### config.mk
export PLATFORM = ihp-sg13g2
export DESIGN_NAME = grant_fsm
export DESIGN_NICKNAME = d
export VERILOG_FILES = /design/src/rtl/grant_fsm_pkg.sv /design/src/rtl/grant_fsm_rr_arbiter.sv /design/src/rtl/grant_fsm.sv
export SDC_FILE = /design/constraint.sdc
export NUM_CORES = 1
export LEC_CHECK = 0
export BUFFER_PORTS_ARGS = -buffer_cell sg13g2_buf_2
export CELL_PAD_IN_SITES_DETAIL_PLACEMENT = 1
export CELL_PAD_IN_SITES_GLOBAL_PLACEMENT = 2
export CORE_MARGIN = 20
export CORE_UTILIZATION = 36
export CTS_CLUSTER_DIAMETER = 150
export DETAILED_ROUTE_END_ITERATION = 12
export PLACE_DENSITY = 0.83
export SYNTH_ARGS = -nofsm -noshare
export SYNTH_HDL_FRONTEND = slang
export SYNTH_SLANG_ARGS = --single-unit
export TNS_END_PERCENT = 20
### constraint.sdc
create_clock -name i_ck -period 1.4 [get_ports i_ck]
set_clock_uncertainty 0.05 [all_clocks]
set_input_delay 0.28 -clock i_ck [delete_from_list [all_inputs] [get_ports i_ck]]
set_output_delay 0.28 -clock i_ck [all_outputs]
set_load 0.01 [all_outputs]
### src/rtl/grant_fsm_pkg.sv
// Shared types and sizing helpers for the multi-channel grant state machine.
package grant_fsm_pkg;

    typedef enum logic [1:0] {
        CH_IDLE       = 2'd0,
        CH_REQUESTING = 2'd1,
        CH_GRANT      = 2'd2,
        CH_REVOKE     = 2'd3
    } ty_CH_STATE;

    // A zero-width counter is not legal, so HOLD_MAX=0 still yields one bit.
    function automatic int unsigned hold_cnt_width(input int unsigned hold_max);
        int unsigned w;
        w = $clog2(hold_max + 1);
        return (w == 0) ? 1 : w;
    endfunction

    function automatic int unsigned idx_width(input int unsigned n);
        return (n <= 1) ? 1 : $clog2(n);
    endfunction

endpackage

### src/rtl/grant_fsm_rr_arbiter.sv
// Combinational round-robin arbiter: picks the first requester at or after i_ptr, wrapping.
module rr_arbiter
    import grant_fsm_pkg::*;
#(
    parameter int unsigned N_CH = 4,
    parameter int unsigned PW   = idx_width(N_CH)
) (
    input  logic [N_CH-1:0] i_req,
    input  logic [PW-1:0]   i_ptr,
    output logic [N_CH-1:0] o_winner,
    output logic            o_valid
);

    logic [N_CH-1:0] w_mask;
    logic [N_CH-1:0] w_hi;
    logic [N_CH-1:0] w_src;
    logic            w_found;

    always_comb begin
        for (int unsigned i = 0; i < N_CH; i++) begin
            w_mask[i] = (i >= 32'(i_ptr));
        end
    end

    assign w_hi    = i_req & w_mask;
    // Requests at/after ptr take precedence; otherwise wrap to the lowest index.
    assign w_src   = (|w_hi) ? w_hi : i_req;
    assign o_valid = |i_req;

    always_comb begin
        o_winner = '0;
        w_found  = 1'b0;
        for (int unsigned i = 0; i < N_CH; i++) begin
            if (w_src[i] && !w_found) begin
                o_winner[i] = 1'b1;
                w_found     = 1'b1;
            end
        end
    end

endmodule

### src/rtl/grant_fsm.sv
// N_CH per-channel request/grant/revoke FSMs sharing one resource via round-robin arbitration,
// with an optional hold timeout that forces a revoke.
module grant_fsm
    import grant_fsm_pkg::*;
#(
    parameter int unsigned N_CH     = 4,
    parameter int unsigned HOLD_MAX = 16
) (
    input  logic                    i_ck,
    input  logic                    i_srst,
    input  logic [N_CH-1:0]         i_req,
    input  logic [N_CH-1:0]         i_done,
    input  logic [N_CH-1:0]         i_revokeAck,
    output logic [N_CH-1:0]         o_grant,
    output logic [N_CH-1:0]         o_revoke,
    output logic [$clog2(N_CH)-1:0] o_grantIdx,
    output logic                    o_timeout,
    output logic                    o_busy
);

    localparam int unsigned IW = $clog2(N_CH);
    localparam int unsigned CW = hold_cnt_width(HOLD_MAX);
    localparam logic [CW-1:0] HOLD_LAST = CW'((HOLD_MAX == 0) ? 0 : HOLD_MAX - 1);

    logic [N_CH-1:0] w_arb_req;
    logic [N_CH-1:0] w_win;
    logic            w_arb_valid;
    logic [N_CH-1:0] w_active;
    logic [N_CH-1:0] w_in_grant;
    logic [N_CH-1:0] w_grant_now;
    logic [N_CH-1:0] w_grant_nx;
    logic [N_CH-1:0] w_revoke_nx;
    logic [N_CH-1:0] w_tmo_vec;
    logic            w_arb_en;
    logic            w_hold_last;
    logic [IW-1:0]   w_win_idx;
    logic [IW-1:0]   w_idx_next;

    logic [IW-1:0]   r_ptr;
    logic [CW-1:0]   r_cnt;
    logic [N_CH-1:0] r_grant;
    logic [N_CH-1:0] r_revoke;
    logic [IW-1:0]   r_idx;
    logic            r_timeout;
    logic            r_busy;

    rr_arbiter #(
        .N_CH (N_CH),
        .PW   (IW)
    ) u_arb (
        .i_req    (w_arb_req),
        .i_ptr    (r_ptr),
        .o_winner (w_win),
        .o_valid  (w_arb_valid)
    );

    // Arbitrate only on a free resource, judged from registered state.
    assign w_arb_en    = !(|w_active) && w_arb_valid;
    assign w_grant_now = w_arb_en ? w_win : '0;
    assign w_hold_last = (HOLD_MAX != 0) && (r_cnt == HOLD_LAST);

    for (genvar c = 0; c < N_CH; c++) begin : g_ch
        ty_CH_STATE r_state;
        ty_CH_STATE w_state_next;
        logic       w_tmo;

        always_comb begin
            w_state_next = r_state;
            w_tmo        = 1'b0;
            case (r_state)
                CH_IDLE: begin
                    if (i_req[c]) w_state_next = CH_REQUESTING;
                end
                CH_REQUESTING: begin
                    if (!i_req[c])          w_state_next = CH_IDLE;
                    else if (w_grant_now[c]) w_state_next = CH_GRANT;
                end
                CH_GRANT: begin
                    if (i_done[c]) begin
                        w_state_next = CH_REVOKE;
                    end else if (w_hold_last) begin
                        w_state_next = CH_REVOKE;
                        w_tmo        = 1'b1;
                    end
                end
                CH_REVOKE: begin
                    if (i_revokeAck[c]) w_state_next = CH_IDLE;
                end
                default: w_state_next = CH_IDLE;
            endcase
        end

        always_ff @(posedge i_ck) begin
            if (i_srst) r_state <= CH_IDLE;
            else        r_state <= w_state_next;
        end

        assign w_arb_req[c]   = (r_state == CH_REQUESTING) && i_req[c];
        assign w_in_grant[c]  = (r_state == CH_GRANT);
        assign w_active[c]    = (r_state == CH_GRANT) || (r_state == CH_REVOKE);
        assign w_grant_nx[c]  = (w_state_next == CH_GRANT);
        assign w_revoke_nx[c] = (w_state_next == CH_REVOKE);
        assign w_tmo_vec[c]   = w_tmo;
    end

    always_comb begin
        w_win_idx = '0;
        for (int unsigned i = 0; i < N_CH; i++) begin
            if (w_win[i]) w_win_idx = IW'(i);
        end
    end

    always_comb begin
        w_idx_next = '0;
        for (int unsigned i = 0; i < N_CH; i++) begin
            if (w_grant_nx[i] || w_revoke_nx[i]) w_idx_next = IW'(i);
        end
    end

    always_ff @(posedge i_ck) begin
        if (i_srst) begin
            r_ptr <= '0;
        end else if (|w_grant_now) begin
            r_ptr <= (w_win_idx == IW'(N_CH - 1)) ? '0 : w_win_idx + 1'b1;
        end
    end

    always_ff @(posedge i_ck) begin
        if (i_srst) begin
            r_cnt <= '0;
        end else if (|w_grant_now) begin
            r_cnt <= '0;
        end else if ((|w_in_grant) && (HOLD_MAX != 0)) begin
            r_cnt <= r_cnt + 1'b1;
        end
    end

    // Outputs load the next-state decode, so they change with the state flops.
    always_ff @(posedge i_ck) begin
        if (i_srst) begin
            r_grant   <= '0;
            r_revoke  <= '0;
            r_idx     <= '0;
            r_timeout <= 1'b0;
            r_busy    <= 1'b0;
        end else begin
            r_grant   <= w_grant_nx;
            r_revoke  <= w_revoke_nx;
            r_idx     <= w_idx_next;
            r_timeout <= |w_tmo_vec;
            r_busy    <= |(w_grant_nx | w_revoke_nx);
        end
    end

    assign o_grant    = r_grant;
    assign o_revoke   = r_revoke;
    assign o_grantIdx = r_idx;
    assign o_timeout  = r_timeout;
    assign o_busy     = r_busy;

    a_one_owner: assert property (@(posedge i_ck) disable iff (i_srst) $onehot0(w_active));
    a_out_onehot: assert property (@(posedge i_ck) disable iff (i_srst)
                                   $onehot0(o_grant | o_revoke));

endmodule

-- After elaboration in Yosys (flattened, before gate mapping)
Index checks and enable logic that the tools add are counted.
- register bits: 27
- bits in latches: 0
- memory bits (writable): 0
- ROM bits: 0
- logic and storage cells: 123
- memories kept: 0
- $add $sub $neg: 2
- $mul: 0
- divide/modulo/power cells: 0
- magnitude comparators: 3
- equality and inequality tests: 22
- shift-type cells: 0
- multiplexer cells: 52
- bitwise logic cells: 2
- reduce and logical (&&, ||, !) cells: 31
- operators with widths (cell ; count):
    2-bit 2-to-1 mux ; 29
    2-bit == test, second input constant ; 17
    2-bit case mux with 4 select lines ; 4
    4-bit OR reduction ; 7
    1-bit 2-to-1 mux ; 17
    2-bit by 1-bit == test with 1-bit output, second input constant ; 4
    1-bit logical AND ; 8
    2-bit zero test ; 4
    4-bit 2-to-1 mux ; 2
    1-bit logical OR ; 7
    5-bit by 1-bit adder with 5-bit output, second input constant ; 1
    5-bit by 4-bit == test with 1-bit output, second input constant ; 1
    5-bit OR reduction ; 1
    4-bit bitwise AND ; 1
    1-bit by 2-bit greater-or-equal comparator with 1-bit output, first input constant ; 2
    1-bit zero test ; 4
    4-bit bitwise OR ; 1
    2-bit by 1-bit adder with 2-bit output, second input constant ; 1
    2-bit greater-or-equal comparator, first input constant ; 1

-- Longest topological paths before layout
Gate-level depths: netlist of the first run.
- depth after elaboration: 24
- depth in mapped cells: 7
- mapped depth without buffers: 6

-- Cells and area by module
A second synthesis of the first run with hierarchy kept.
- cells, all modules: 155
- area, all modules: 2512.8 um2
- modules (own cells, without submodules) (module ; times used ; cells each ; area each (um2) ; seq. area each (um2)):
    grant_fsm ; 1 ; 131 ; 2302.4 ; 1322.7
    rr_arbiter ; 1 ; 24 ; 210.5 ; 0.0

-- Worst setup path after synthesis of the first run
OpenSTA, ideal clock, no wires.
- path type: input port to flip-flop
- from: in i_req[1]
- to: reg r_busy (netlist: o_busy)
- setup time: 0.122 ns
- data arrival time: 0.995 ns
- slack: 0.233 ns
- cell stages on the path: 6
- buffers on the path: 0
- path through: nand3b_1 -> a21oi_2 -> a21oi_2 -> a221oi_1 -> nand4_1 -> nor2b_1
- word-level cells in the longest chain between the ends: 21
- elaborated cells on any way between the ends: 42
- ends and longest elaborated chain (item ; RTL line ; text):
    start: declaration ; grant_fsm.sv:11 ; input logic [N_CH-1:0] i_req,
    1-bit logical AND ; grant_fsm.sv:98 ; assign w_arb_req[c] = (r_state == CH_REQUESTING) && i_req[c];
    4-bit bitwise AND ; grant_fsm_rr_arbiter.sv:25 ; assign w_hi = i_req & w_mask;
    4-bit OR reduction ; grant_fsm_rr_arbiter.sv:27 ; assign w_src = (|w_hi) ? w_hi : i_req;
    4-bit 2-to-1 mux ; grant_fsm_rr_arbiter.sv:27 ;
    1-bit 2-to-1 mux ; grant_fsm_rr_arbiter.sv:34 ; if (w_src[i] && !w_found) begin
    1-bit zero test ; grant_fsm_rr_arbiter.sv:34 ;
    1-bit logical AND ; grant_fsm_rr_arbiter.sv:34 ;
    1-bit 2-to-1 mux ; grant_fsm_rr_arbiter.sv:34 ;
    [5 not listed] ; n/a ;
    1-bit 2-to-1 mux ; grant_fsm_rr_arbiter.sv:34 ;
    4-bit 2-to-1 mux ; grant_fsm.sv:59 ; assign w_grant_now = w_arb_en ? w_win : '0;
    2-bit 2-to-1 mux ; grant_fsm.sv:76 ; else if (w_grant_now[c]) w_state_next = CH_GRANT;
    2-bit 2-to-1 mux ; grant_fsm.sv:75 ; if (!i_req[c]) w_state_next = CH_IDLE;
    2-bit case mux with 4 select lines ; grant_fsm.sv:70 ; case (r_state)
    2-bit == test (on tied branches) ; grant_fsm.sv:101, grant_fsm.sv:102 ;
    4-bit bitwise OR * ; grant_fsm.sv:151 ; r_busy <= |(w_grant_nx | w_revoke_nx);
    4-bit OR reduction * ; grant_fsm.sv:151 ;
    end signal: assignment ; grant_fsm.sv:151 ;
    end: declaration ; grant_fsm.sv:45 ; logic r_busy;
Mark *: on every way between the ends. The rest lies on a longest branch, timed or not.
A chain may end at the register's enable or synchronous reset.

-- Final worst setup path of the first run
- from: reg g_ch[0].r_state[1]
- to: reg r_busy (netlist: o_busy)
- word-level cells in the longest chain between the ends: 22
- elaborated cells on any way between the ends: 52
- ends and longest elaborated chain (item ; RTL line ; text):
    start: declaration ; grant_fsm.sv:63 ; ty_CH_STATE r_state;
    start signal: assignment ; grant_fsm.sv:95 ; else r_state <= w_state_next;
    2-bit by 1-bit == test with 1-bit output ; grant_fsm.sv:70, grant_fsm.sv:98 ;
    1-bit logical AND ; grant_fsm.sv:98 ;
    4-bit bitwise AND ; grant_fsm_rr_arbiter.sv:25 ;
    4-bit OR reduction ; grant_fsm_rr_arbiter.sv:27 ;
    4-bit 2-to-1 mux ; grant_fsm_rr_arbiter.sv:27 ;
    1-bit 2-to-1 mux ; grant_fsm_rr_arbiter.sv:34 ;
    1-bit zero test ; grant_fsm_rr_arbiter.sv:34 ;
    1-bit logical AND ; grant_fsm_rr_arbiter.sv:34 ;
    [6 not listed] ; n/a ;
    1-bit 2-to-1 mux ; grant_fsm_rr_arbiter.sv:34 ;
    4-bit 2-to-1 mux ; grant_fsm.sv:59 ;
    2-bit 2-to-1 mux ; grant_fsm.sv:76 ;
    2-bit 2-to-1 mux ; grant_fsm.sv:75 ;
    2-bit case mux with 4 select lines ; grant_fsm.sv:70 ;
    2-bit == test (on tied branches) ; grant_fsm.sv:101, grant_fsm.sv:102 ;
    4-bit bitwise OR * ; grant_fsm.sv:151 ;
    4-bit OR reduction * ; grant_fsm.sv:151 ;
Marks and branches as above.

==> flow_summary.yaml, run 1 <==
run_status:
  outcome: "finished, final reports clean"
floorplan:
  die_width_um: 123.6
  core_area_mm2: 0.006592
  ios: 26
  num_tap_cells: 0
  start_util_pct: 38.12
  die-area_mm2: 0.01526
  die_y_um: 123.6
  fp-row-count: 21
global_route:
  grt_overflow: 0
  grt_use_metal2_pct: 12.00
  grt_pass1_wl_mm: 8.373
  grt_pass1_vias: 1348
  top_usage_layer: "Metal2"
  grtUsagemetal4_pct: 0.1530
  grt_max_degree: 9
  metal3_usage_pct: 7.724
  antenna_found_initial: 0
  track_usage_pct: 4.837
routing:
  antenna_left: 0
  drc: 0
  wl_per_cell_um: 24.12
  drt_iter0_drc: 78
  drt-total-wl_mm: 5.427
  avgViaCountPerCell: 5.520
  vias: 1242
  first_pass_iters: 4
timing:
  max_clock_freq_mhz: 770.8
  post-route-min-period_ns: 1.297
  fanout_violations: 0
  finalHoldViolations: 0
  slew_headroom_pct: 87.07
  tightest_slew_ns: 0.3243
  rsz0062_at_grt: "true"
  holdWs_ns: 0.2226
  report.final.slew_viol_count: 0
  period_share_pct: 92.67
  worst_slack_ns: 0.1027
  finalSetupViolCount: 0
worst_setup_path:
  cp-start-kind: "flop"
  cp-end-kind: "flop"
  cp.required_ns: 1.43
  crit_fanout: 4
  crit_arrival_ns: 1.33
  worstSetupPathType: "flop to flop"
yosys:
  synth_area_leaders: "dfrbpq_1, nor2_1, nor2b_1, a21oi_1, nand2_1"
  yosysTopAreaCellShare_pct: 52.64
  yosysWarnings: 1
  yosysTopAreaCell: "dfrbpq_1"
  seq_area_frac_synth_pct: 52.64
  synthCells: 155
  ys_ff_latch: 27
  syn_avg_cell_area_um2: 16.21
  synth_cell_types: 26
  syn-cell-area_mm2: 0.002513
clock_tree:
  hold_buffers: 0
  cts.sink_count: 27
  cts_buffers: 5
  cts_tree: "built"
  clock_latency_ns: 0.20
  cts-root-buf: "buf_4"
  clk_pin_slew_ns: 0.05
  cts.path.max_buffers: 2
  htreeDepth: 2
power_and_ir_drop:
  power_density_mw_per_mm2: 546.3
  irDropWorstVdd_mv: 4.344
  leakage_nw: 208.1
placement:
  pre_cts_slack_ns: 0.01727
  place_congestion: 0.5225
  place_area_mm2: 0.002956
  dp_hpwl_mm: 4.275
  dp_cells: 212
  portBuffers: 25
cells_and_area:
  syn_to_final_growth_pct: 23.90
  diodes: 0
  final_nets: 240
  final_util_pct: 47.23
  fillers: 476
  final_layout_size_suffix_gt1_share_pct: 19.56
  mostFrequentLayoutCell: "tiehi"
  final_cell_mix: "tiehi, buf_2, nor2_1, dfrbpq_1, buf_1"
  final_area_mm2: 0.003114
  fin_cells: 225
flow_run:
  cap_viol_max_count: 0
min_path:
  hold_path_class: "primary input to flop"
-- layer usage --
layer	up-vias	wire [µm]
Metal5	-	0
Metal4	0	181
Metal3	29	2410
Metal2	550	2835
Metal1	663	-
-- repair_timing --
item	4_1_cts	5_1_grt
resized for setup	0	11
setup endpoints to repair	1	4
gates cloned	0	0
pin swaps	0	5
setup buffers	2	5
-- final cells by class --
class,count,area [µm²],share of cell area [%]
Sequential cell,27,1334,42.83
Inverter,4,21.77,0.6993
Clock buffer,5,72.58,2.331
Multi-Input combinational cell,120,1139,36.60
Timing Repair Buffer,41,344.7,11.07
Tie cell,27,196.0,6.294
Clock inverter,1,5.443,0.1748
-- flip-flops by register name, summed over array words and instances, names as in the netlist --
register and cells:
g_ch.r_state 8, o_busy 1, o_grant 4, o_grantIdx 2, o_revoke 4, o_timeout 1
r_cnt 5, r_ptr 2
-- synth_stat cells, drive strengths merged --
master and n:
nor2b 13, dfrbpq 27, tiehi 1, and2 7, a21oi 14, nand4 1, o21ai 9, xor2 2
nand2 14, nor2 23, buf 3, xnor2 2, inv 4, nand3b 5, a221oi 2, nor4 3
nor3 7, and3 1, a21o 2, a22oi 4, or3 1, or2 3, nand2b 7
-- stage by stage --
stage / power [W] / TNS (ns)
after CTS: 0.001705 / 0
after floorplan: 0.001308 / 0
final: 0.001701 / 0
after global routing: 0.001778 / -0.03083
after global placement: 0.001380 / 0
after detailed placement: 0.001385 / 0
-- power breakdown --
| group | switching (W) | total (W) | internal (W) |
|---|---|---|---|
| Clock | 0.000171 | 0.000306 | 0.000135 |
| Combinational | 0.000138 | 0.000251 | 0.000113 |
| Sequential | 0.0000295 | 0.00114 | 0.00111 |
| Total | 0.000339 | 0.00170 | 0.00136 |
-- worst max-delay path: stages (launching register included) --
cell,delay [ns]
dfrbpq_1,0.22
nand3b_1,0.19
nand2_1,0.14
o21ai_1,0.12
a22oi_1,0.22
nand4_1,0.16
nor2b_1,0.10
-- logic make-up after synthesis --
family          Yosys count  share of synthesized area (%)
compound gates           31                          12.63
xor+xnor                  4                          2.311
buf+inv                   7                          2.383
flops                    27                          52.64
other cells               1                         0.2888
simple gates             85                          29.75
-- path summary, 6_finish.rpt --
check                      from                  to  slack, ns  cells after the start
min                      i_srst  g_ch[1].r_state[0]       0.22                      2
max reg2reg  g_ch[0].r_state[1]              o_busy       0.10                      6
max          g_ch[0].r_state[1]              o_busy       0.10                      6
min reg2reg            r_cnt[4]            r_cnt[4]       0.29                      2
(Power assumes the default switching activity.)
==> inputs of run 2 (changes only) <==
--- a/config.mk
+++ b/config.mk
@@ -7,12 +7,12 @@
 export LEC_CHECK = 0
 export BUFFER_PORTS_ARGS = -buffer_cell sg13g2_buf_2
 export CELL_PAD_IN_SITES_DETAIL_PLACEMENT = 1
-export CELL_PAD_IN_SITES_GLOBAL_PLACEMENT = 2
+export CELL_PAD_IN_SITES_GLOBAL_PLACEMENT = 1
 export CORE_MARGIN = 20
-export CORE_UTILIZATION = 36
+export CORE_UTILIZATION = 44
 export CTS_CLUSTER_DIAMETER = 150
 export DETAILED_ROUTE_END_ITERATION = 12
-export PLACE_DENSITY = 0.83
+export PLACE_DENSITY = 0.84
 export SYNTH_ARGS = -nofsm -noshare
 export SYNTH_HDL_FRONTEND = slang
 export SYNTH_SLANG_ARGS = --single-unit
==> flow_summary.yaml, run 2 (synthesized netlist as in run 1, its figures left out) <==
timing:
  period_share_pct: 94.65
  rsz0062_at_grt: "true"
  setup_tns_ns: 0
  finalHoldViolations: 0
  max_clock_freq_mhz: 754.7
  tightest_slew_ns: 0.3291
  slew_headroom_pct: 86.87
  holdWs_ns: 0.2197
  fanout_violations: 0
  finalSetupViolCount: 0
  report.final.slew_viol_count: 0
  post-route-min-period_ns: 1.325
  worst_slack_ns: 0.07489
power_and_ir_drop:
  comb_power_share_pct: 13.9
  seq_power_share_pct: 68.2
  irDropWorstVdd_mv: 3.066
  leakage_nw: 138.6
  p_sw_w: 0.0003245
  p_sw_share_pct: 19.40
  power_density_mw_per_mm2: 550.2
  clockPowerShare_pct: 17.9
  intPower_w: 0.001348
  fin_total_pwr_w: 0.001673
routing:
  vias: 1194
  drc: 0
  drt-total-wl_mm: 5.114
  avgViaCountPerCell: 5.452
  antenna_left: 0
  drt_iter0_drc: 122
  wl_per_cell_um: 23.35
  first_pass_iters: 4
clock_tree:
  cts_buffers: 5
  cts.sink_count: 27
  clk_pin_slew_ns: 0.05
  cts.path.max_buffers: 2
  cts_tree: "built"
  cts_resized: 0
  hold_buffers: 0
  clock_latency_ns: 0.20
  htreeDepth: 2
  post_cts.repair.setup_buffers: 0
  cts-root-buf: "buf_4"
worst_setup_path:
  critPathMaxStageDelay_ns: 0.25
  crit_chain: "nor4_2, o21ai_1, nor2_1, a22oi_1, nor2_1, a21o_1"
  crit_fanout: 8
  worstSetupPathType: "flop to flop"
  crit_path_top_delay_cell: "dfrbpq_1"
  crit_arrival_ns: 1.35
  cp-start-kind: "flop"
  cp.required_ns: 1.43
  cp-end-kind: "flop"
  cpMostUsedCell: "nor2_1"
placement:
  pre_cts_slack_ns: 0.04717
  dp_hpwl_mm: 4.155
  portBuffers: 25
  place_congestion: 0.5094
floorplan:
  core_area_mm2: 0.005412
  die-area_mm2: 0.01336
  die_width_um: 115.6
  num_tap_cells: 0
  start_util_pct: 46.43
  fp-row-count: 19
  ios: 26
  die_y_um: 115.6
cells_and_area:
  final_layout_size_suffix_gt1_share_pct: 15.07
  largest_reg_flops: 8
  top_register: "g_ch.r_state"
  final_nets: 234
  reg.largest.list: "g_ch.r_state (8), r_cnt (5)"
  diodes: 0
  syn_to_final_growth_pct: 21.01
  final_cell_mix: "dfrbpq_1, tiehi, buf_2"
global_route:
  grt_max_degree: 9
  grt_pass1_vias: 1261
  grt_use_metal2_pct: 14.19
  grtUsagemetal4_pct: 0.07042
  metal3_usage_pct: 8.136
  grt_overflow: 0
  track_usage_pct: 5.402
  antenna_found_initial: 0
  top_usage_layer: "Metal2"
  grt_pass1_wl_mm: 8.085
flow_run:
  cap_viol_max_count: 0
run_status:
  outcome: "finished, final reports clean"
min_path:
  hold_path_class: "primary input to flop"
==> run 2: cell types whose count changed in the layout (fill, tap and decap cells not counted) <==
cell / change
a21oi_1: +1
a21oi_2: -1
buf_1: -5
buf_2: -1
dfrbpq_1: +6
dfrbpq_2: -6
nand2_1: +1
nand2_2: -1
nor2_1: +2
nor2_2: -2
==> run 2: power by group through the flow <==
stage	sequential, W	clock (W)	combinational [W]
global route	0.00114	0.000338	0.000259
detailed placement	0.00116	0	0.000226
global placement	0.00115	0	0.000218
floorplan	0.00115	0	0.000158
finish	0.00114	0.000299	0.000232
CTS	0.00114	0.000310	0.000227
==> run 2: cell type report <==
class                   instances  area [µm²]
clock buffers                   5       72.58
clock inverters                 1       5.443
fillers                       379        2371
inverters                       4       21.77
multi-input cells             120        1123
flip-flops and latches         27        1323
tie cells                      27       196.0
repair buffers                 35       299.4
==> run 2: per-layer routing <==
layer / wire length, µm / share of wire [%]
Metal2: 2753 / 54
Metal3: 2223 / 43
Metal5: 0 / 0
Metal4: 137 / 2.7
==> run 2: metrics by stage <==
step                      cell area, µm²  instances  util, %
after floorplan                     2702        181        -
after global placement              2948        211    54.48
after detailed placement            2948        211    54.48
after CTS                           3026        217    55.92
after global routing                3041        219    56.18
final                               3041        219    56.18
==> run 2: worst max-delay path, delay by kind of cell, from the launching register on <==
kind | cells | cell delay [ns]
AOI/OAI and AO/OA | 3 | 0.44
DFF | 1 | 0.25
and+or+nand+nor | 3 | 0.45
==> run 2: final timing paths <==
path	from	to	slack, ns	cells after the start
max	g_ch[1].r_state[1]	o_grantIdx[0]	0.07	6
min	i_srst	g_ch[1].r_state[0]	0.22	2
max reg2reg	g_ch[1].r_state[1]	o_grantIdx[0]	0.07	6
min reg2reg	r_cnt[4]	r_cnt[4]	0.29	2
==> inputs of run 3 (changes only) <==
--- a/config.mk
+++ b/config.mk
@@ -6,13 +6,15 @@
 export NUM_CORES = 1
 export LEC_CHECK = 0
 export BUFFER_PORTS_ARGS = -buffer_cell sg13g2_buf_2
-export CELL_PAD_IN_SITES_DETAIL_PLACEMENT = 1
-export CELL_PAD_IN_SITES_GLOBAL_PLACEMENT = 1
+export CAP_MARGIN = 20
+export CELL_PAD_IN_SITES_DETAIL_PLACEMENT = 2
+export CELL_PAD_IN_SITES_GLOBAL_PLACEMENT = 2
 export CORE_MARGIN = 20
-export CORE_UTILIZATION = 44
+export CORE_UTILIZATION = 36
 export CTS_CLUSTER_DIAMETER = 150
 export DETAILED_ROUTE_END_ITERATION = 12
-export PLACE_DENSITY = 0.84
+export HOLD_SLACK_MARGIN = 0.1
+export PLACE_DENSITY = 0.83
 export SYNTH_ARGS = -nofsm -noshare
 export SYNTH_HDL_FRONTEND = slang
 export SYNTH_SLANG_ARGS = --single-unit
==> flow_summary.yaml, run 3 (synthesized netlist as in run 1, its figures left out) <==
timing:
  slew_headroom_pct: 86.60
  worst_slack_ns: 0.05289
  report.final.slew_viol_count: 0
  rsz0062_at_grt: "true"
  post-route-min-period_ns: 1.347
  max_clock_freq_mhz: 742.3
  tightest_slew_ns: 0.3361
  holdWs_ns: 0.2143
  finalSetupViolCount: 0
  finalHoldViolations: 0
  fanout_violations: 0
  period_share_pct: 96.22
min_path:
  hold_path_class: "primary input to flop"
routing:
  route.metal4.wl_um: 65
  vias: 1255
  avgViaCountPerCell: 5.553
  antenna_left: 0
  drt-total-wl_mm: 5.819
  drc: 0
  wl_per_cell_um: 25.75
  drt_iter0_drc: 110
  first_pass_iters: 4
  wl_metal2_mm: 3.217
  wl_metal3_mm: 2.536
placement:
  pre_cts_slack_ns: -0.006720
  place_area_mm2: 0.002956
  place_congestion: 0.5225
  portBuffers: 25
  dp_hpwl_mm: 4.537
floorplan:
  core_area_mm2: 0.006592
  die_y_um: 123.6
  start_util_pct: 38.12
  die_width_um: 123.6
  fp-row-count: 21
  die-area_mm2: 0.01526
  num_tap_cells: 0
  ios: 26
power_and_ir_drop:
  fin_total_pwr_w: 0.001709
  irDropWorstVdd_mv: 4.511
  leakage_nw: 221.7
  power_density_mw_per_mm2: 548.0
clock_tree:
  cts_tree: "built"
  cts_buffers: 5
  hold_buffers: 0
  clock_latency_ns: 0.20
  cts.path.max_buffers: 2
  cts.sink_count: 27
  htreeDepth: 2
  clk_pin_slew_ns: 0.05
  cts-root-buf: "buf_4"
worst_setup_path:
  cp-end-kind: "flop"
  crit_arrival_ns: 1.38
  cp-start-kind: "flop"
  worstSetupPathType: "flop to flop"
  cp.required_ns: 1.44
  crit_fanout: 4
cells_and_area:
  diodes: 0
  final_cell_mix: "tiehi, buf_2, nor2_1"
  final_util_pct: 47.32
  largest_reg_flops: 8
  top_register: "g_ch.r_state"
  final_layout_size_suffix_gt1_share_pct: 19.47
  final_area_mm2: 0.003119
  reg.largest.list: "g_ch.r_state (8), r_cnt (5)"
  final_nets: 241
  syn_to_final_growth_pct: 24.12
flow_run:
  cap_viol_max_count: 0
global_route:
  grt_pass1_vias: 1345
  grt_max_degree: 9
  antenna_found_initial: 0
  track_usage_pct: 5.246
  grt_overflow: 0
  grt_pass1_wl_mm: 8.892
run_status:
  outcome: "finished, final reports clean"
==> run 3: cell count changes in the layout (fill, tap and decap cells not counted), sizes merged <==
cell / before / now
buf: 40 / 47
==> run 3: report_power, final <==
part / internal (W) / total, W / switching [W]
clock: 0.000135 / 0.000310 / 0.000175
sequential: 0.00111 / 0.00115 / 0.0000308
combinational: 0.000112 / 0.000254 / 0.000141
==> run 3: worst paths after layout <==
check / startpoint / to / slack, ns / depth (start not counted)
max: g_ch[0].r_state[1] / o_busy / 0.05 / 7
max reg2reg: g_ch[0].r_state[1] / o_busy / 0.05 / 7
min: i_srst / g_ch[1].r_state[0] / 0.21 / 2
min reg2reg: r_cnt[4] / r_cnt[4] / 0.30 / 2
==> run 3: worst max-delay path, cell delays in order (launching register included) <==
cell and delay (ns):
dfrbpq_2 0.21, nand3b_1 0.16, buf_1 0.13, nor3_2 0.10, o21ai_1 0.08, a221oi_1 0.23, nand4_1 0.16, nor2b_1 0.10
==> run 3: routing by layer <==
| layer | track usage (%) | vias up | share of wire (%) |
|---|---|---|---|
| Metal5 | 0 | - | 0 |
| Metal4 | 0 | 0 | 1.1 |
| Metal3 | 8.414 | 13 | 44 |
| Metal2 | 13.13 | 582 | 55 |
| Metal1 | - | 660 | - |
==> run 3: repair_timing <==
| item | 4_1_cts | 5_1_grt |
|---|---|---|
| setup buffers | 0 | 8 |
| endpoints found under the setup margin | 0 | 8 |
| gates resized for setup | 0 | 9 |
==> run 3: layout make-up <==
cell class	instances	area [µm²]
inverter	4	21.77
sequential	27	1335
timing repair buffer	42	353.8
multi-input combinational	120	1134
clock buffer	5	72.58
clock inverter	1	5.443
tie	27	196.0
fill	450	3473
==> run 3: stage by stage <==
step / setup TNS (ns) / cells
floorplan: 0 / 181
global placement: 0 / 212
finish: 0 / 226
CTS: 0 / 218
global route: -0.07347 / 226
detailed placement: -0.006720 / 212
